This design was run with a modified .lib file in place of the original IHP SG13G2 PDK's. Gate delays, capacitances and power were changed (see the excerpt below), so these are not the results of the original IHP SG13G2. The PDK's .lef, .gds and wire RC files are unchanged.

**src/rtl/int_sequencer.sv**
```systemverilog
// rtl/int_sequencer.sv - interrupt sequencer: arbitrate, drain, redirect to handler, return on mret.
// Define INT_VECTORED_EN for per-source handler vectors (VEC_BASE + cause*4).
module int_sequencer #(
  parameter int          NUM_IRQ      = 8,
  parameter logic [31:0] VEC_BASE     = 32'h0000_0100,
  parameter int          PAUSE_CYCLES = 2
) (
  input  logic               clk,
  input  logic               clr_n,
  input  logic [NUM_IRQ-1:0] irq_in,
  input  logic [NUM_IRQ-1:0] irq_mask,
  input  logic               glb_en,
  input  logic               branch_pending,
  input  logic [31:0]        pc_resume,
  input  logic               mret,
  output logic               int_set_pl_pause,
  output logic               int_flag,
  output logic [31:0]        int_pc,
  output logic [NUM_IRQ-1:0] int_ack,
  output logic [31:0]        epc,
  output logic [4:0]         cause,
  output logic               in_handler
);

  typedef enum logic [2:0] {
    S_IDLE,
    S_DRAIN,
    S_TAKE,
    S_HANDLER,
    S_RETURN
  } state_t;

  state_t             state;
  logic [3:0]         drain_cnt;
  logic [NUM_IRQ-1:0] pending;
  logic [4:0]         win_idx;
  logic               src_live;
  logic [NUM_IRQ-1:0] ack_vec;
  logic [31:0]        take_pc;

  assign pending = irq_in & irq_mask & {NUM_IRQ{glb_en}};

  // Descending scan so the lowest set index is the last assignment to stick.
  always_comb begin
    win_idx = 5'd0;
    for (int i = NUM_IRQ - 1; i >= 0; i--) begin
      if (pending[i]) win_idx = 5'(i);
    end
  end

  always_comb begin
    src_live = 1'b0;
    ack_vec  = '0;
    for (int i = 0; i < NUM_IRQ; i++) begin
      if (cause == 5'(i)) begin
        src_live   = pending[i];
        ack_vec[i] = 1'b1;
      end
    end
  end

`ifdef INT_VECTORED_EN
  assign take_pc = VEC_BASE + {25'd0, cause, 2'b00};
`else
  assign take_pc = VEC_BASE;
`endif

  always_ff @(posedge clk or negedge clr_n) begin
    if (!clr_n) begin
      state            <= S_IDLE;
      drain_cnt        <= 4'd0;
      int_set_pl_pause <= 1'b0;
      int_flag         <= 1'b0;
      int_pc           <= 32'd0;
      int_ack          <= '0;
      epc              <= 32'd0;
      cause            <= 5'd0;
      in_handler       <= 1'b0;
    end else begin
      int_flag <= 1'b0;
      int_ack  <= '0;
      case (state)
        S_IDLE: begin
          // A resolving branch owns the redirect this cycle; pc_resume is not yet final.
          if ((|pending) && !branch_pending) begin
            cause            <= win_idx;
            epc              <= pc_resume;
            drain_cnt        <= 4'(PAUSE_CYCLES - 1);
            int_set_pl_pause <= 1'b1;
            state            <= S_DRAIN;
          end
        end
        S_DRAIN: begin
          if (!src_live) begin
            int_set_pl_pause <= 1'b0;
            state            <= S_IDLE;
          end else if (drain_cnt == 4'd0) begin
            int_set_pl_pause <= 1'b0;
            int_flag         <= 1'b1;
            int_ack          <= ack_vec;
            int_pc           <= take_pc;
            state            <= S_TAKE;
          end else begin
            drain_cnt <= drain_cnt - 4'd1;
          end
        end
        S_TAKE: begin
          in_handler <= 1'b1;
          state      <= S_HANDLER;
        end
        S_HANDLER: begin
          if (mret) begin
            in_handler <= 1'b0;
            int_flag   <= 1'b1;
            int_pc     <= epc;
            state      <= S_RETURN;
          end
        end
        S_RETURN: begin
          state <= S_IDLE;
        end
        default: begin
          state <= S_IDLE;
        end
      endcase
    end
  end

endmodule

```
**config.mk**
```make
export PLATFORM = ihp-sg13g2
export DESIGN_NAME = int_sequencer
export DESIGN_NICKNAME = d
export VERILOG_FILES = /design/src/rtl/int_sequencer.sv
export SDC_FILE = /design/constraint.sdc
export NUM_CORES = 1
export LEC_CHECK = 0
export BUFFER_PORTS_ARGS = -buffer_cell sg13g2_buf_2
export CAP_MARGIN = 25
export CORE_AREA = 25 25 141 144
export DETAILED_ROUTE_END_ITERATION = 16
export DIE_AREA = 0 0 166 169
export LIB_FILES = /design/modified/sg13g2_stdcell_typ_1p20V_25C.lib
export PLACE_DENSITY = 0.81
export SETUP_SLACK_MARGIN = 0.2
export SLEW_MARGIN = 20
export SYNTH_ARGS = -nofsm -noshare
export SYNTH_HDL_FRONTEND = slang
export SYNTH_SLANG_ARGS = --single-unit
```
**constraint.sdc**
```tcl
create_clock -name clk -period 1.75 [get_ports clk]
set_input_delay 0.2625 -clock clk [delete_from_list [all_inputs] [get_ports clk]]
set_output_delay 0.2625 -clock clk [all_outputs]
set_load 0.02 [all_outputs]
```
**ihp-sg13g2_excerpts/config.mk**
```make
# Some lines of ihp-sg13g2/config.mk
# The design's config.mk overrides what is set with ?=.
export DONT_USE_CELLS += \
sg13g2_lgcp_1 \
sg13g2_sighold \
sg13g2_slgcp_1 \
sg13g2_dfrbp_2
export CORE_MARGIN ?= 17.5
export PLACE_DENSITY ?= 0.65
export MIN_ROUTING_LAYER    ?= Metal2
export MAX_ROUTING_LAYER    ?= Metal5
```
**ihp-sg13g2_excerpts/tech.lef**
```lef
# Some lines of ihp-sg13g2/lef/sg13g2_tech.lef
LAYER Metal1
  TYPE ROUTING ;
  DIRECTION HORIZONTAL ;
  PITCH 0.42 ;
  WIDTH 0.16 ;
END Metal1
LAYER Metal2
  TYPE ROUTING ;
  DIRECTION VERTICAL ;
  PITCH 0.48 ;
  WIDTH 0.20 ;
END Metal2
LAYER Metal3
  TYPE ROUTING ;
  DIRECTION HORIZONTAL ;
  PITCH 0.42 ;
  WIDTH 0.20 ;
END Metal3
LAYER Metal4
  TYPE ROUTING ;
  DIRECTION VERTICAL ;
  PITCH 0.48 ;
  WIDTH 0.20 ;
END Metal4
LAYER Metal5
  TYPE ROUTING ;
  DIRECTION HORIZONTAL ;
  PITCH 0.42 ;
  WIDTH 0.20 ;
END Metal5
# Some lines of ihp-sg13g2/lef/sg13g2_stdcell.lef
SITE CoreSite
  CLASS CORE ;
  SIZE 0.48 BY 3.78 ;
END CoreSite
```
**ihp-sg13g2_excerpts/setRC.tcl**
```tcl
# Some lines of ihp-sg13g2/setRC.tcl
# kohm/um and pF/um, for estimates until the routed wires are extracted.
set_layer_rc -layer Metal2 -resistance 2.53519E-03 -capacitance 1.69121E-04
set_layer_rc -layer Metal3 -resistance 1.54329E-03 -capacitance 1.82832E-04
set_layer_rc -layer Metal4 -resistance 6.31424E-04 -capacitance 1.66454E-04
set_layer_rc -layer Metal5 -resistance 6.84051E-04 -capacitance 8.57431E-05
set_wire_rc -signal -resistance 2.07259E-03 -capacitance 1.73072E-04
set_wire_rc -clock -resistance 2.48603E-03 -capacitance 1.44812E-04
```
**ihp-sg13g2_excerpts/modified/cells.lib**
```liberty
/* modified .lib (not the original values) */
/* An excerpt, not the whole library; the values are the modified ones that the flow read. Cells:
   for some kinds of gate, the type with the most total area after synthesis of run 1. Some cells of
   the worst setup path after synthesis of run 1 are included. Delay tables are given for some arcs
   of that path, cut to the rows and columns near its slews and loads. Where several tables fit an
   arc's edges, the slowest sets its delay; tables that set no delay on this path are left out. The
   other tables are samples, cut to their first index points. Everything else is left out. */
/* /design/modified/sg13g2_stdcell_typ_1p20V_25C.lib (modified) */
library (sg13g2_stdcell_typ_1p20V_25C) {
  delay_model : table_lookup;
  capacitive_load_unit (1,pf);
  leakage_power_unit : "1pW";
  time_unit : "1ns";
  voltage_unit : "1V";
  nom_voltage : 1.2;
  power_lut_template (POWER_7x7ds1) {
    variable_1 : input_transition_time;
    variable_2 : total_output_net_capacitance;
  }
  lu_table_template (TIMING_DELAY_7x7ds1) {
    variable_1 : input_net_transition;
    variable_2 : total_output_net_capacitance;
  }
  power_lut_template (passive_POWER_7x1ds1) {
    variable_1 : input_transition_time;
  }
  cell (sg13g2_a21o_1) {
    area : 12.7008;
    cell_leakage_power : 218.448;
    pin (X) {
      direction : "output";
      function : "((A1*A2)+B1)";
      timing () {
        related_pin : "A2";
        timing_sense : positive_unate;
        timing_type : combinational;
        when : "!B1";
        cell_rise (TIMING_DELAY_7x7ds1) {
          index_1 ("0.0186, 0.0966");
          index_2 ("0.001, 0.0234");
          values ( \
            "0.0948538, 0.173911", \
            "0.13206, 0.211593" \
          );
        }
      }
      internal_power () {
        related_pin : "B1";
        rise_power (POWER_7x7ds1) {
          index_1 ("0.0186, 0.0966, 0.174");
          index_2 ("0.001, 0.0234, 0.039");
          values ( \
            "0.00515861, 0.00550208, 0.00550327", \
            "0.00486474, 0.00515625, 0.00526693", \
            "0.00487059, 0.00506472, 0.00507753" \
          );
        }
      }
    }
    pin (A1) {
      direction : "input";
      capacitance : 0.00334262;
    }
    pin (A2) {
      direction : "input";
      capacitance : 0.00345303;
    }
    pin (B1) {
      direction : "input";
      capacitance : 0.0032369;
    }
  }
  cell (sg13g2_a221oi_1) {
    area : 14.5152;
    pin (Y) {
      direction : "output";
      function : "!((A1*A2)+(B1*B2)+C1)";
      timing () {
        related_pin : "A2";
        timing_sense : negative_unate;
        timing_type : combinational;
        when : "(A1 * B1 * !B2 * !C1)";
        cell_rise (TIMING_DELAY_7x7ds1) {
          index_1 ("0.0186, 0.0966, 0.174");
          index_2 ("0.001, 0.0234, 0.039");
          values ( \
            "0.132856, 0.356472, 0.51017", \
            "0.166755, 0.391779, 0.545709", \
            "0.189784, 0.418009, 0.572183" \
          );
        }
      }
    }
    pin (A1) {
      direction : "input";
      capacitance : 0.00364886;
    }
    pin (A2) {
      direction : "input";
      capacitance : 0.00369304;
    }
    pin (B1) {
      direction : "input";
      capacitance : 0.00359717;
    }
    pin (B2) {
      direction : "input";
      capacitance : 0.00371533;
    }
    pin (C1) {
      direction : "input";
      capacitance : 0.00351276;
    }
  }
  cell (sg13g2_and2_1) {
    area : 9.072;
    cell_leakage_power : 159.628;
    pin (X) {
      direction : "output";
      function : "(A*B)";
      timing () {
        related_pin : "A";
        timing_sense : positive_unate;
        timing_type : combinational;
        cell_rise (TIMING_DELAY_7x7ds1) {
          index_1 ("0.0186, 0.0966");
          index_2 ("0.001, 0.0234, 0.039");
          values ( \
            "0.0722643, 0.147239, 0.194876", \
            "0.107351, 0.183387, 0.23094" \
          );
        }
      }
    }
    pin (A) {
      direction : "input";
      capacitance : 0.00254256;
    }
    pin (B) {
      direction : "input";
      capacitance : 0.00253612;
    }
  }
  cell (sg13g2_buf_8) {
    area : 23.5872;
    cell_leakage_power : 1378.45;
    pin (X) {
      direction : "output";
      function : "A";
      timing () {
        related_pin : "A";
        timing_sense : positive_unate;
        timing_type : combinational;
        cell_rise (TIMING_DELAY_7x7ds1) {
          index_1 ("0.0186, 0.0966, 0.174");
          index_2 ("0.001, 0.1872");
          values ( \
            "0.0575465, 0.132572", \
            "0.0964889, 0.172726", \
            "0.121824, 0.200084" \
          );
        }
      }
    }
    pin (A) {
      direction : "input";
      capacitance : 0.0107072;
    }
  }
  cell (sg13g2_dfrbpq_1) {
    area : 48.9888;
    cell_leakage_power : 587.093;
    pin (Q) {
      direction : "output";
      function : "IQ";
      timing () {
        related_pin : "CLK";
        timing_sense : non_unate;
        timing_type : rising_edge;
        cell_rise (TIMING_DELAY_7x7ds1) {
          index_1 ("0.0186, 0.0966");
          index_2 ("0.001, 0.0234, 0.039, 0.0648");
          values ( \
            "0.134428, 0.190538, 0.22779, 0.289598", \
            "0.166739, 0.223344, 0.260695, 0.322196" \
          );
        }
      }
    }
    pin (CLK) {
      direction : "input";
      capacitance : 0.00315744;
      internal_power () {
        rise_power (passive_POWER_7x1ds1) {
          index_1 ("0.0186, 0.0966");
          values ( \
            "0.00839557, 0.00810198" \
          );
        }
      }
    }
    pin (D) {
      direction : "input";
      capacitance : 0.00161837;
    }
    pin (RESET_B) {
      direction : "input";
      capacitance : 0.00579879;
    }
    ff (IQ,IQN) {
      clear : "RESET_B'";
      clocked_on : "CLK";
      next_state : "D";
    }
  }
  cell (sg13g2_inv_1) {
    area : 5.4432;
    cell_leakage_power : 78.124;
    pin (Y) {
      direction : "output";
      function : "!(A)";
      timing () {
        related_pin : "A";
        timing_sense : negative_unate;
        timing_type : combinational;
        cell_rise (TIMING_DELAY_7x7ds1) {
          index_1 ("0.0186, 0.0966, 0.174");
          index_2 ("0.001, 0.0234, 0.039");
          values ( \
            "0.0213873, 0.0882928, 0.133262", \
            "0.0414267, 0.132474, 0.179236", \
            "0.0514377, 0.167471, 0.219686" \
          );
        }
      }
    }
    pin (A) {
      direction : "input";
      capacitance : 0.00387106;
    }
  }
  cell (sg13g2_mux2_1) {
    area : 18.144;
    cell_leakage_power : 219.242;
    pin (X) {
      direction : "output";
      function : "(!S*A0)+(S*A1)";
      timing () {
        related_pin : "A0";
        timing_sense : positive_unate;
        timing_type : combinational;
        cell_rise (TIMING_DELAY_7x7ds1) {
          index_1 ("0.0186, 0.0966");
          index_2 ("0.001, 0.0234");
          values ( \
            "0.0513233, 0.0972002", \
            "0.0743939, 0.120487" \
          );
        }
      }
      internal_power () {
        related_pin : "S";
        rise_power (POWER_7x7ds1) {
          index_1 ("0.0186, 0.0966, 0.174");
          index_2 ("0.001, 0.0234");
          values ( \
            "0.00680758, 0.00709303", \
            "0.00673907, 0.00701005", \
            "0.00671567, 0.00693355" \
          );
        }
      }
    }
    pin (A0) {
      direction : "input";
      capacitance : 0.00383716;
    }
    pin (A1) {
      direction : "input";
      capacitance : 0.00398076;
    }
    pin (S) {
      direction : "input";
      capacitance : 0.00696943;
    }
  }
  cell (sg13g2_nand2_1) {
    area : 7.2576;
    cell_leakage_power : 101.557;
    pin (Y) {
      direction : "output";
      function : "!(A*B)";
      timing () {
        related_pin : "A";
        timing_sense : negative_unate;
        timing_type : combinational;
        cell_rise (TIMING_DELAY_7x7ds1) {
          index_1 ("0.0186, 0.0966");
          index_2 ("0.001, 0.0234");
          values ( \
            "0.0186288, 0.0712254", \
            "0.0358386, 0.106201" \
          );
        }
      }
    }
    pin (A) {
      direction : "input";
      capacitance : 0.00401144;
    }
    pin (B) {
      direction : "input";
      capacitance : 0.00413959;
    }
  }
  cell (sg13g2_nor2_1) {
    area : 7.2576;
    pin (Y) {
      direction : "output";
      function : "!(A+B)";
      timing () {
        related_pin : "A";
        timing_sense : negative_unate;
        timing_type : combinational;
        cell_fall (TIMING_DELAY_7x7ds1) {
          index_1 ("0.0186, 0.0966, 0.174");
          index_2 ("0.001, 0.0234, 0.039");
          values ( \
            "0.0241411, 0.0735931, 0.106807", \
            "0.0493792, 0.118317, 0.154007", \
            "0.0638524, 0.152299, 0.193969" \
          );
        }
      }
    }
    pin (A) {
      direction : "input";
      capacitance : 0.00297987;
    }
    pin (B) {
      direction : "input";
      capacitance : 0.00286068;
    }
  }
  cell (sg13g2_nor4_1) {
    area : 10.8864;
    cell_leakage_power : 126.697;
    pin (Y) {
      direction : "output";
      function : "!(A+B+C+D)";
    }
    pin (A) {
      direction : "input";
      capacitance : 0.00292701;
    }
    pin (B) {
      direction : "input";
      capacitance : 0.00294294;
    }
    pin (C) {
      direction : "input";
      capacitance : 0.00291288;
    }
    pin (D) {
      direction : "input";
      capacitance : 0.00277594;
    }
  }
  cell (sg13g2_o21ai_1) {
    area : 9.072;
    cell_leakage_power : 144.37;
    pin (Y) {
      direction : "output";
      function : "!((A1+A2)*B1)";
      timing () {
        related_pin : "A1";
        timing_sense : negative_unate;
        timing_type : combinational;
        cell_rise (TIMING_DELAY_7x7ds1) {
          index_1 ("0.0186, 0.0966, 0.174");
          index_2 ("0.001, 0.0234");
          values ( \
            "0.0748625, 0.250462", \
            "0.10679, 0.286756", \
            "0.12755, 0.317817" \
          );
        }
      }
    }
    pin (A1) {
      direction : "input";
      capacitance : 0.003911;
    }
    pin (A2) {
      direction : "input";
      capacitance : 0.0038751;
    }
    pin (B1) {
      direction : "input";
      capacitance : 0.00372317;
    }
  }
  cell (sg13g2_or3_2) {
    area : 14.5152;
    cell_leakage_power : 177.2;
    pin (X) {
      direction : "output";
      function : "(A+B+C)";
      timing () {
        related_pin : "A";
        timing_sense : positive_unate;
        timing_type : combinational;
        cell_fall (TIMING_DELAY_7x7ds1) {
          index_1 ("0.0186, 0.0966, 0.174");
          index_2 ("0.001, 0.0468, 0.078");
          values ( \
            "0.148726, 0.229464, 0.265882", \
            "0.173001, 0.254265, 0.290682", \
            "0.19109, 0.272651, 0.30911" \
          );
        }
      }
    }
    pin (A) {
      direction : "input";
      capacitance : 0.00279255;
    }
    pin (B) {
      direction : "input";
      capacitance : 0.00272326;
    }
    pin (C) {
      direction : "input";
      capacitance : 0.00258845;
    }
  }
  cell (sg13g2_tielo) {
    area : 7.2576;
    cell_leakage_power : 57.848;
    pin (L_LO) {
      direction : "output";
      function : "0";
    }
  }
}
```
Results with the modified .lib:
* Yosys cells after proc, flatten, opt, wreduce, memory -nomap -nowiden
Index checks and enable logic that the tools add are counted.
** Cells by class
- Add/subtract/negate cells :: 1
- Bitwise operators :: 2
- Muxes and demuxes :: 50
- Reduce and logical (&&, ||, !) cells :: 15
- Equality and inequality tests :: 16
** Operator list (number)
- 32-bit 2-to-1 mux :: 3
- 32-bit case mux with 2 select lines :: 1
- 5-bit 2-to-1 mux :: 6
- 8-bit 2-to-1 mux :: 3
- 1-bit 2-to-1 mux :: 23
- 5-bit by 3-bit equality test with 1-bit output (second input constant) :: 4
- 3-bit 2-to-1 mux :: 6
- 8-bit AND :: 2
- 4-bit 2-to-1 mux :: 3
- 3-bit case mux with 4 select lines :: 1
- 5-bit by 2-bit equality test with 1-bit output (second input constant) :: 2
- 2-bit inequality test (second input constant) :: 5
- 4-bit case mux with 2 select lines :: 1
- 4-bit AND reduction :: 2
- 8-bit OR reduction :: 1
- 3-bit by 2-bit equality test with 1-bit output (second input constant) :: 2
- 1-bit case mux with 2 select lines :: 3
- 3-bit AND reduction :: 2
- 2-bit nonzero test :: 3
- 5-bit by 1-bit equality test with 1-bit output (second input constant) :: 1
- 5-bit zero test :: 1
- 4-bit zero test :: 1
- 2-bit AND reduction :: 2
- 4-bit by 1-bit subtractor with 4-bit output (second input constant) :: 1
- 5 further kinds :: 5
** Word-level totals
- Logic and storage cells :: 93
- Input port bits :: 53
- Flip-flop bits (word level) :: 87
- Output and inout bits :: 80

* Longest topological paths before layout
Gate-level depths: netlist of run 1.
- Word-level depth :: 12
- Mapped depth :: 9
- Gate-level depth less buffers :: 6

* Worst setup path after synthesis of run 1
Ideal clock, no wire load.
- Path type :: reg-to-reg
- Start point :: register cause[1]
- End point :: register int_pc[17]
- Setup slack :: 0.356 ns
- Setup time :: 0.102 ns
- Required time :: 1.648 ns
- Period minus slack after synthesis :: 1.394 ns
- Buffers on the path :: 3
- Cell stages (with the launch flop) :: 10
- Arrival :: 1.293 ns
- Path through :: dfrbpq_1 buf_8 nor2_2 a221oi_1 nor2_1 or3_2 o21ai_1 buf_4 buf_8 a21o_1
** Between the ends
- Cells in the longest elaborated chain, start to end :: 11
- Elaborated cells between the ends (all ways) :: 18
- Those cells by class :: eq/ne (8); mux (8); reduce/logical (2)
** RTL lines
- start, declared :: line 21 : output logic [4:0] cause,
- start signal, assigned :: line 86 : cause <= win_idx;
- 5-bit zero test :: line 55 : if (cause == 5'(i)) begin
- 1-bit 2-to-1 mux (7 in a row) :: line 55
- 1-bit 2-to-1 mux (*) :: line 55
- 2-bit inequality test (no source line) (*)
- 4-bit AND reduction (no source line) (*)
- end signal, assigned :: line 101 : int_pc <= take_pc;
- end signal, assigned :: line 115 : int_pc <= epc;
- end, declared :: line 18 : output logic [31:0] int_pc,
Every way passes the cells marked *; elsewhere a longest branch is shown, timed or not.
A chain may end at the register's enable or synchronous reset.

* Final worst setup path of run 1
- Start point :: register cause[1]
- End point :: register int_pc[28]
Same word-level chain as after synthesis.

* Use of the excerpt's cells after synthesis of run 1
** Cells by type
- dfrbpq_1 :: number 85, total area 4164.0 um^2
- mux2_1 :: number 32, total area 580.6 um^2
- a21o_1 :: number 35, total area 444.5 um^2
- and2_1 :: number 43, total area 390.1 um^2
- buf_8 :: number 5, total area 117.9 um^2
- nand2_1 :: number 12, total area 87.1 um^2
- o21ai_1 :: number 9, total area 81.6 um^2
- nor4_1 :: number 7, total area 76.2 um^2
- inv_1 :: number 13, total area 70.8 um^2
- nor2_1 :: number 7, total area 50.8 um^2
- a221oi_1 :: number 3, total area 43.5 um^2
- or3_2 :: number 2, total area 29.0 um^2
- tielo :: number 1, total area 7.3 um^2
- types not in the excerpt (14) :: number 50, total area 489.6 um^2
- all cells :: number 304, total area 6633.2 um^2

* Worst setup path after synthesis of run 1, arc by arc
Ideal clock, no wire load.
** Start of the path
- Path type :: reg-to-reg
- Launch clock arrival :: 0.0000 ns
** Arc by arc
- dfrbpq_1 :: pins CLK to Q, edges rise to rise, input slew 0.0000 ns, fanout 5, load capacitance 0.0383 pF, arc delay 0.2182 ns
- buf_8 :: pins A to X, edges rise to rise, input slew 0.1398 ns, fanout 10, load capacitance 0.0356 pF, arc delay 0.1250 ns
- nor2_2 :: pins A to Y, edges rise to fall, input slew 0.0375 ns, fanout 1, load capacitance 0.0036 pF, arc delay 0.0321 ns
- a221oi_1 :: pins A2 to Y, edges fall to rise, input slew 0.0198 ns, fanout 2, load capacitance 0.0058 pF, arc delay 0.1808 ns
- nor2_1 :: pins A to Y, edges rise to fall, input slew 0.1579 ns, fanout 2, load capacitance 0.0058 pF, arc delay 0.0788 ns
- or3_2 :: pins A to X, edges fall to fall, input slew 0.0523 ns, fanout 4, load capacitance 0.0154 pF, arc delay 0.1846 ns
- o21ai_1 :: pins A1 to Y, edges fall to rise, input slew 0.0538 ns, fanout 1, load capacitance 0.0048 pF, arc delay 0.1196 ns
- buf_4 :: pins A to X, edges rise to rise, input slew 0.1043 ns, fanout 6, load capacitance 0.0432 pF, arc delay 0.1551 ns
- buf_8 :: pins A to X, edges rise to rise, input slew 0.0635 ns, fanout 10, load capacitance 0.0359 pF, arc delay 0.0941 ns
- a21o_1 :: pins A2 to X, edges rise to rise, input slew 0.0341 ns, fanout 1, load capacitance 0.0016 pF, arc delay 0.1044 ns
** At the end point
- Arrival :: 1.2927 ns
- Required time :: 1.6484 ns
- Setup slack :: 0.3557 ns

Results with the modified .lib:
==> results_dict.tcl, run 1 <==
set metrics [dict create \
    hold_path.class "in -> reg" \
    synth_xor_area_share_pct 0 \
    slew_headroom_pct 89.69 \
    setup_viol 0 \
    grt_max_degree 17 \
    dr_total_vias 2838 \
    clock_skew_ns 0.004629 \
    cp_max_fo 8 \
    synth_compound_area_share_pct 10.69 \
    regToRegStartpoint "cause[1]" \
    firstDrtPassIters 4 \
    rsz0062_at_grt "yes" \
    cts-root-buf "buf_4" \
    finalCriticalPeriod_ns 1.446 \
    antenna_found_initial 0 \
    cp_slowest_cell "a221oi_1" \
    drtIter0Drc 162 \
    final_cell_mix "buf_2 (147), dfrbpq_1 (84), and2_1 (43)" \
    synth_seq_area_share_pct 62.78 \
    synth_top_area_cell "dfrbpq_1" \
    hp-start "pc_resume[17]" \
    path_buf_inv 2 \
    required_ns 2.02 \
    ant_nets 0 \
    p_leak_nw 434.6 \
    startpoint_type "register" \
    maxCapViolations 0 \
    finalNonFillerCells 489 \
    violations "max-fanout violations" \
    fanout_violations 1 \
    wl_metal4_um 204 \
    grt_pass1_wl_um 21900 \
    rows 31 \
    synthCells 304 \
    final_util_pct 62.76 \
    overflow 0 \
    taps 0 \
    dieHeight_um 169 \
    clk_pin_slew_ns 0.04 \
    htree_levels 4 \
    cts.sinks 85 \
    worstPathArrival_ns 1.72 \
    drive_gt1_share_pct 35.38 \
    yosysTopAreaCellShare_pct 62.78 \
    synth_cell_types 27 \
    via_per_inst 5.804 \
    clkLatencyLatePin_ns 0.38 \
    die_w_um 166 \
    layout_setup_ws_ns 0.3037 \
    detailed_place.area_mm2 0.007905 \
    synth_mux_area_share_pct 8.753 \
    ios 133 \
    routed_wl_um 14770 \
    tightest_slew_ns 0.2585 \
    wl_metal2_um 8713 \
    start_util_pct 49.14 \
    io_buffers 130 \
    pre_cts_ws_ns 0.01682 \
    max_freq_mhz 691.4 \
    hpwl_um 12100 \
    power_density_mw_per_mm2 754.5 \
    hold_viol_final 0 \
    dp.cells 458 \
    nNetsFinal 533 \
    crit_type "reg -> reg" \
    numCtsBuffers 17 \
    ys_warn_count 1 \
    path_cells "and2_1 > a221oi_1 > nor3_2 > or3_2 > o21ai_1 > buf_4 > buf_4 > a21o_1" \
    end_kind "register" \
    wl_metal3_um 5848 \
    ys_seq_elements 85 \
    period_share_pct 82.65 \
    status "finished, violations left" \
    grt_pass1_vias 2993 \
    die-area_mm2 0.02805 \
    slowest_delay_ns 0.23 \
    critical-path-top-delay-family "compound AO/OA/AOI/OAI gates" \
    cts_buffer_depth 2 \
    finalSetupTns_ns 0 \
    area_growth_pct 27.71 \
    core_mm2 0.01350 \
    layout_commonest_cell "buf_2" \
    wl_per_cell_um 30.20 \
    cp-startpoint "cause[1]" \
    synth_area_mm2 0.006633 \
    cts_tree "done" \
    ir_worst_vdd_mv 9.894 \
    track_usage_pct 6.991 \
    gp_congestion 0.5615 \
    synth_simple_gate_area_share_pct 13.51 \
    synth_comb_area_leader "simple AND/OR/NAND/NOR gates" \
    ys_top_cells_by_area "dfrbpq_1 (63%), mux2_1 (8.8%), a21o_1 (6.7%), and2_1 (5.9%), buf_8 (1.8%)" \
    design_area_mm2 0.008471 \
    drc_errors 0 \
    syn_avg_cell_area_um2 21.82 \
    crit_path_frequent_cell "buf_4" \
    n_antenna_cell 0 \
    finalMaxSlewViolations 0 \
]
[state kept, by name, indices dropped and copies added, names as in the netlist]
register and flops:
state 3, int_set_pl_pause 1, int_flag 1, cause 3
int_pc 32, in_handler 1, int_ack 8, drain_cnt 4
epc 32
[synth_stat cells (all sizes together)]
cell    count
dfrbpq     85
a221oi      3
a21o       35
nand4       1
or4         2
nand3b      2
mux2       32
inv        13
a21oi       7
nand2b      3
and4        1
nand2      12
tielo       1
and2       43
nor3        7
nor4        7
buf        15
nand3       5
o21ai       9
a22oi       7
nor2b       4
or3         2
nor2        8
[routing by layer]
layer	GRT usage, %	part of all wire (%)	vias up
Metal1	-	-	1483
Metal2	19.26	59	1310
Metal3	9.873	40	45
Metal4	0	1.4	0
Metal5	0	0	-
[per-stage QoR]
step | power (mW) | hold WS, ns
after CTS | 6.448 | 0.01784
after global placement | 5.140 | 0.2529
final | 6.392 | 0.03817
after detailed placement | 5.217 | 0.2578
after floorplan | 4.307 | 0.2754
after global routing | 6.729 | 0.002610
[final cells by class]
cell class	instances	area (um^2)
fill	645	5028
sequential	85	4166
multi-input combinational	190	2194
timing repair buffer	171	1535
clock buffer	28	491.7
inverter	13	70.76
tie	2	14.52
[logic make-up after synthesis]
| logic type | Yosys count |
|---|---|
| and+or+nand+nor | 97 |
| buffers and inverters | 28 |
| DFF | 85 |
| other | 1 |
| muxes | 32 |
| AOI/OAI and AO/OA | 61 |
[timing repair]
action,4_1_cts,5_1_grt
endpoints found under the hold margin,0,2
hold buffers,0,2
resized for setup,1,7
endpoints found under the setup margin,8,30
pin swaps,0,1
setup buffers,0,1
[final timing paths]
check                             end  slack [ns]  cells after the start
min in group asynchronous      epc[6]        0.10                      1
max in group asynchronous    cause[2]        1.12                      3
setup reg to reg           int_pc[28]        0.30                      8
setup / recovery           int_pc[28]        0.30                      8
hold reg to reg               epc[17]        0.26                      1
hold / removal                epc[17]        0.04                      2
[report_power, final]
| group | switching (mW) | internal, mW | total (mW) |
|---|---|---|---|
| Combinational | 1.13 | 0.733 | 1.86 |
| Clock | 0.546 | 0.667 | 1.21 |
| Sequential | 0.425 | 2.89 | 3.32 |
(Power assumes the default switching activity.)
==> run 2: changes to the inputs <==
- CORE_AREA: 25 25 141 144 -> 25 25 147 150
- DIE_AREA: 0 0 166 169 -> 0 0 172 175
- PLACE_DENSITY: 0.81 -> 0.77
- clock period: 1.75 -> 1.3 ns (I/O delays scaled with it)
Results with the modified .lib:
==> run 2 against run 1 <==
The flow finishes with violations (max-fanout violations, negative setup slack). Via count rose by 9.6%. Largest power group unchanged. Die area grew 7.3%. Largest cell class unchanged. Hold slack gained 0.0023 ns. Flip-flop and latch count did not move. Critical path type unchanged.
==> results_dict.tcl, run 2 (same netlist as run 1, synthesis figures left out) <==
set metrics [dict create \
    firstDrtPassIters 4 \
    cts_buffer_depth 2 \
    via_per_inst 5.595 \
    period_share_pct 111.2 \
    power_mw 8.869 \
    ios 133 \
    cts_tree "done" \
    maxCapViolations 0 \
    reg.largest.list "epc: 32 flops, int_pc: 32 flops, int_ack: 8 flops" \
    finalCriticalPeriod_ns 1.445 \
    clk_pin_slew_ns 0.04 \
    routed_wl_um 15960 \
    p_clk_share_pct 19.0 \
    ir_worst_vdd_mv 13.40 \
    gp_congestion 0.5247 \
    internal_power_mw 5.938 \
    design_area_mm2 0.009429 \
    tightest_slew_ns 0.2537 \
    drc_errors 0 \
    seq_power_share_pct 50.4 \
    worstPathArrival_ns 1.71 \
    required_ns 1.57 \
    power_density_mw_per_mm2 940.6 \
    clkLatencyLatePin_ns 0.38 \
    crit_type "reg -> reg" \
    startpoint_type "register" \
    core_mm2 0.01469 \
    dr_total_vias 3111 \
    status "finished, violations left" \
    cts.sinks 85 \
    slew_headroom_pct 89.88 \
    cts-root-buf "buf_4" \
    hold_path.class "in -> async" \
    hpwl_um 12610 \
    holdWs_ns 0.04049 \
    drtIter0Drc 220 \
    fanout_violations 1 \
    drive_gt1_share_pct 35.79 \
    multi_input_area_mm2 0.002257 \
    hold_viol_final 0 \
    htree_levels 4 \
    grt_max_degree 17 \
    detailed_place.area_mm2 0.008254 \
    max_freq_mhz 692.0 \
    pre_cts_ws_ns -0.2215 \
    rsz0062_at_grt "yes" \
    ant_nets 0 \
    io_buffers 130 \
    p_leak_nw 482.5 \
    end_kind "register" \
    die_w_um 172 \
    grt_pass1_vias 3281 \
    setup_viol 33 \
    track_usage_pct 7.203 \
    clock_skew_ns 0.01015 \
    layout_commonest_cell "buf_2" \
    violations "max-fanout violations, negative setup slack" \
    n_antenna_cell 0 \
    power_frac_comb_pct 30.7 \
    area_growth_pct 42.15 \
    taps 0 \
    ff_latch_area_mm2 0.004169 \
    p_sw_mw 2.931 \
    overflow 0 \
    wl_per_cell_um 28.71 \
    nNetsFinal 597 \
    die-area_mm2 0.03010 \
    numCtsBuffers 17 \
    fill_cells 702 \
    finalMaxSlewViolations 0 \
    rows 32 \
    final_cell_mix "buf_2 (155), dfrbpq_1 (82), buf_1 (52)" \
    sw_frac_of_total_pct 33.04 \
    start_util_pct 45.16 \
    layout_setup_ws_ns -0.1450 \
    finalSetupTns_ns -3.558 \
    grt_pass1_wl_um 24320 \
    dieHeight_um 175 \
    cp_max_fo 8 \
    antenna_found_initial 0 \
]
## run 2: cell types whose count changed in the layout (fill, tap and decap cells not counted), moves of 3 or more
cell	previous run	this run
buf_1	29	52
buf_2	147	155
dlygate4sd3_1	2	32
buf_8	16	24
nor4_1	7	4
nor4_2	0	3
## run 2: critical path: stages (launching register included)
cell	delay [ns]
dfrbpq_2	0.19
and2_1	0.10
a221oi_1	0.25
nor3_2	0.08
or3_2	0.16
o21ai_1	0.16
buf_4	0.19
buf_8	0.10
a21o_1	0.12
## run 2: routing by layer
layer   global-route usage, %  vias up  wire, um
Metal5                      0        -        10
Metal4                      0        2       145
Metal3                  9.845       39      5964
Metal2                  19.98     1447      9840
Metal1                      -     1623         -
## run 2: power groups by stage
| stage | clock network [mW] | logic [mW] | registers [mW] |
|---|---|---|---|
| 2_1_floorplan | 0 | 0.881 | 4.95 |
| 3_3_place_gp | 0 | 2.56 | 4.45 |
| 3_5_place_dp | 0 | 2.62 | 4.50 |
| 4_1_cts | 1.71 | 2.70 | 4.48 |
| 5_1_grt | 1.82 | 2.96 | 4.59 |
| 6_report | 1.68 | 2.72 | 4.47 |
## run 2: through the flow
stage               utilization, %  instances
finish                       64.19        556
global route                 64.19        556
CTS                          63.51        552
detailed placement           56.19        485
global placement             56.19        485
floorplan                        -        305
## run 2: worst paths after layout
kind / from / endpoint / slack (ns) / cells after the start
worst max-delay path: cause[1] / int_pc[11] / -0.15 / 8
worst min-delay path: clr_n / cause[0] / 0.04 / 1
worst max register to register: cause[1] / int_pc[11] / -0.15 / 8
worst min register to register: epc[19] / epc[19] / 0.26 / 1
max in group asynchronous: clr_n / state[1] / 0.81 / 3
min in group clk: mret / state[1] / 0.10 / 3
## run 2: timing repair
item / in CTS / in global routing
resized for setup: 4 / 12
pin swaps: 2 / 20
hold endpoints to repair: 32 / 0
setup endpoints to repair: 59 / 77
hold buffers: 32 / 0
setup buffers: 4 / 4
## run 2: cell type report
class / count / area share (%)
Clock buffer: 31 / 5.445
Inverter: 13 / 0.7697
Multi-Input combinational cell: 190 / 23.94
Sequential cell: 85 / 44.22
Tie cell: 2 / 0.1539
Timing Repair Buffer: 235 / 25.48
==> run 3: changes to the inputs <==
- CAP_MARGIN: 25 -> 20
- SETUP_SLACK_MARGIN: 0.2 -> 0.02
Results with the modified .lib:
==> run 3 against run 2 <==
The run still ends with max-fanout violations, negative setup slack unresolved. Critical path depth grew 4. Via count grew 3.8%. Clock skew shrank 0.0046 ns. Count of clock-buffer cells in the layout grew 1. Maximum frequency shrank 6.7%. Wire length grew 1.9%. Combinational power grew 1%. Global-route usage is essentially flat. Power grew 0.69%. Critical endpoint is now drain_cnt[2]. Sequential share of layout area shrank 0.40 points.
==> results_dict.tcl, run 3 (same netlist as run 1, synthesis figures left out) <==
set metrics [dict create \
    crit_type "reg -> reg" \
    setup_viol 42 \
    ios 133 \
    path_cells "nor2b_1 > a221oi_1 > buf_1 > buf_1 > buf_1 > buf_1 > buf_1 > buf_1 > or3_2 > nand3_1 > a22oi_1 > o21ai_1" \
    core_mm2 0.01469 \
    power_frac_comb_pct 30.9 \
    cts.sinks 85 \
    overflow 0 \
    area_growth_pct 43.38 \
    worstPathArrival_ns 1.82 \
    ff_latch_area_mm2 0.004168 \
    die-area_mm2 0.03010 \
    clk_pin_slew_ns 0.04 \
    hold_viol_final 0 \
    internal_power_mw 5.957 \
    via_per_inst 5.695 \
    fill_cells 691 \
    regToRegStartpoint "cause[1]" \
    required_ns 1.57 \
    wl_metal4_um 668 \
    multi_input_area_mm2 0.002223 \
    max_freq_mhz 645.5 \
    final_util_pct 64.75 \
    ant_nets 0 \
    ir_worst_vdd_mv 18.25 \
    sw_frac_of_total_pct 33.29 \
    p_sw_mw 2.973 \
    dr_total_vias 3229 \
    tightest_slew_ns 0.2689 \
    finalCriticalPeriod_ns 1.549 \
    cts-root-buf "buf_4" \
    clock_skew_ns 0.005564 \
    wl_per_cell_um 28.69 \
    clkLatencyLatePin_ns 0.38 \
    start_util_pct 45.16 \
    layout_setup_ws_ns -0.2491 \
    rsz0062_at_grt "yes" \
    htree_levels 4 \
    grt_pass1_vias 3261 \
    die_w_um 172 \
    rows 32 \
    startpoint_type "register" \
    n_antenna_cell 0 \
    drive_gt1_share_pct 33.86 \
    cp.depth 12 \
    numCtsBuffers 17 \
    final_cell_mix "buf_2 (151), dfrbpq_1 (83), buf_1 (65)" \
    end_kind "register" \
    period_share_pct 119.2 \
    hpwl_um 12510 \
    reg.largest.list "epc: 32 flops, int_pc: 32 flops, int_ack: 8 flops" \
    r2r-end "drain_cnt[2]" \
    layout_commonest_cell "buf_2" \
    track_usage_pct 7.167 \
    reg2reg_slack_ns -0.25 \
    top_usage_layer "Metal2" \
    firstDrtPassIters 4 \
    gp_congestion 0.5431 \
    nNetsFinal 607 \
    wl_metal2_um 9142 \
    cp_max_fo 7 \
    critical-path-top-delay-family "buffers and inverters" \
    routed_wl_um 16270 \
    wl_metal3_um 6460 \
    taps 0 \
    use_metal3_pct 10.10 \
    finalNonFillerCells 567 \
    status "finished, violations left" \
    dieHeight_um 175 \
    finalMaxSlewViolations 0 \
    grtUsagemetal2_pct 19.16 \
    slowest_delay_ns 0.26 \
    cts_tree "done" \
    cp_slowest_cell "a221oi_1" \
    fanout_violations 1 \
    seq_power_share_pct 50.1 \
    grt_pass1_wl_um 24000 \
    power_density_mw_per_mm2 938.9 \
    grt_max_degree 17 \
    antenna_found_initial 0 \
    p_leak_nw 482.6 \
    cts_buffer_depth 2 \
    hold_path.class "in -> async" \
    slew_headroom_pct 89.28 \
    p_clk_share_pct 19.1 \
    io_buffers 130 \
    maxCapViolations 0 \
    path_buf_inv 6 \
    dp.cells 486 \
    crit_path_frequent_cell "buf_1" \
    violations "max-fanout violations, negative setup slack" \
    reg2reg_depth 12 \
    drc_errors 0 \
    metal4_usage_pct 0.3372 \
    drtIter0Drc 157 \
]
-- run 3: through the flow --
stage / setup slack (ns) / setup TNS, ns / total power, mW / cell area (um^2) / hold slack, ns
detailed placement: -0.3034 / -10.30 / 7.148 / 8270 / 0.2552
floorplan: 0.002700 / 0 / 5.805 / 6646 / 0.2754
finish: -0.2491 / -7.318 / 8.930 / 9511 / 0.06124
global route: -0.3588 / -12.23 / 9.411 / 9511 / 0.03619
CTS: -0.1861 / -4.971 / 8.938 / 9359 / 0.04227
global placement: -0.2206 / -6.596 / 7.062 / 8270 / 0.2550
-- run 3: what timing repair did --
item,CTS,global route
pin swaps,0,13
setup buffers,6,12
hold buffers,32,0
setup endpoints to repair,40,47
endpoints found under the hold margin,32,0
gates resized for setup,0,10
-- run 3: worst max path at each step --
stage,start,to
2_1_floorplan,cause[1],int_pc[17]
3_3_place_gp,irq_mask[0],int_pc[4]
3_5_place_dp,irq_mask[0],int_pc[30]
4_1_cts,cause[1],int_pc[29]
5_1_grt,cause[1],drain_cnt[1]
6_report,cause[1],drain_cnt[2]
-- run 3: power by group through the flow --
stage               Clock, mW  Combinational, mW  Sequential, mW
global placement            0               2.59            4.47
CTS                      1.74               2.72            4.48
floorplan                   0              0.858            4.95
finish                   1.70               2.76            4.47
global route             1.84               2.98            4.59
detailed placement          0               2.64            4.51
-- run 3: final cells by class --
cell class / instances / area share [%]
clock buffer: 32 / 5.475
sequential: 85 / 43.82
timing repair buffer: 245 / 26.42
multi-input combinational: 190 / 23.37
inverter: 13 / 0.7631
tie: 2 / 0.1526
-- run 3: per-layer routing --
metal | part of all wire (%) | vias up
Metal5 | 0 | -
Metal4 | 4.1 | 0
Metal3 | 40 | 110
Metal2 | 56 | 1476
Metal1 | - | 1643
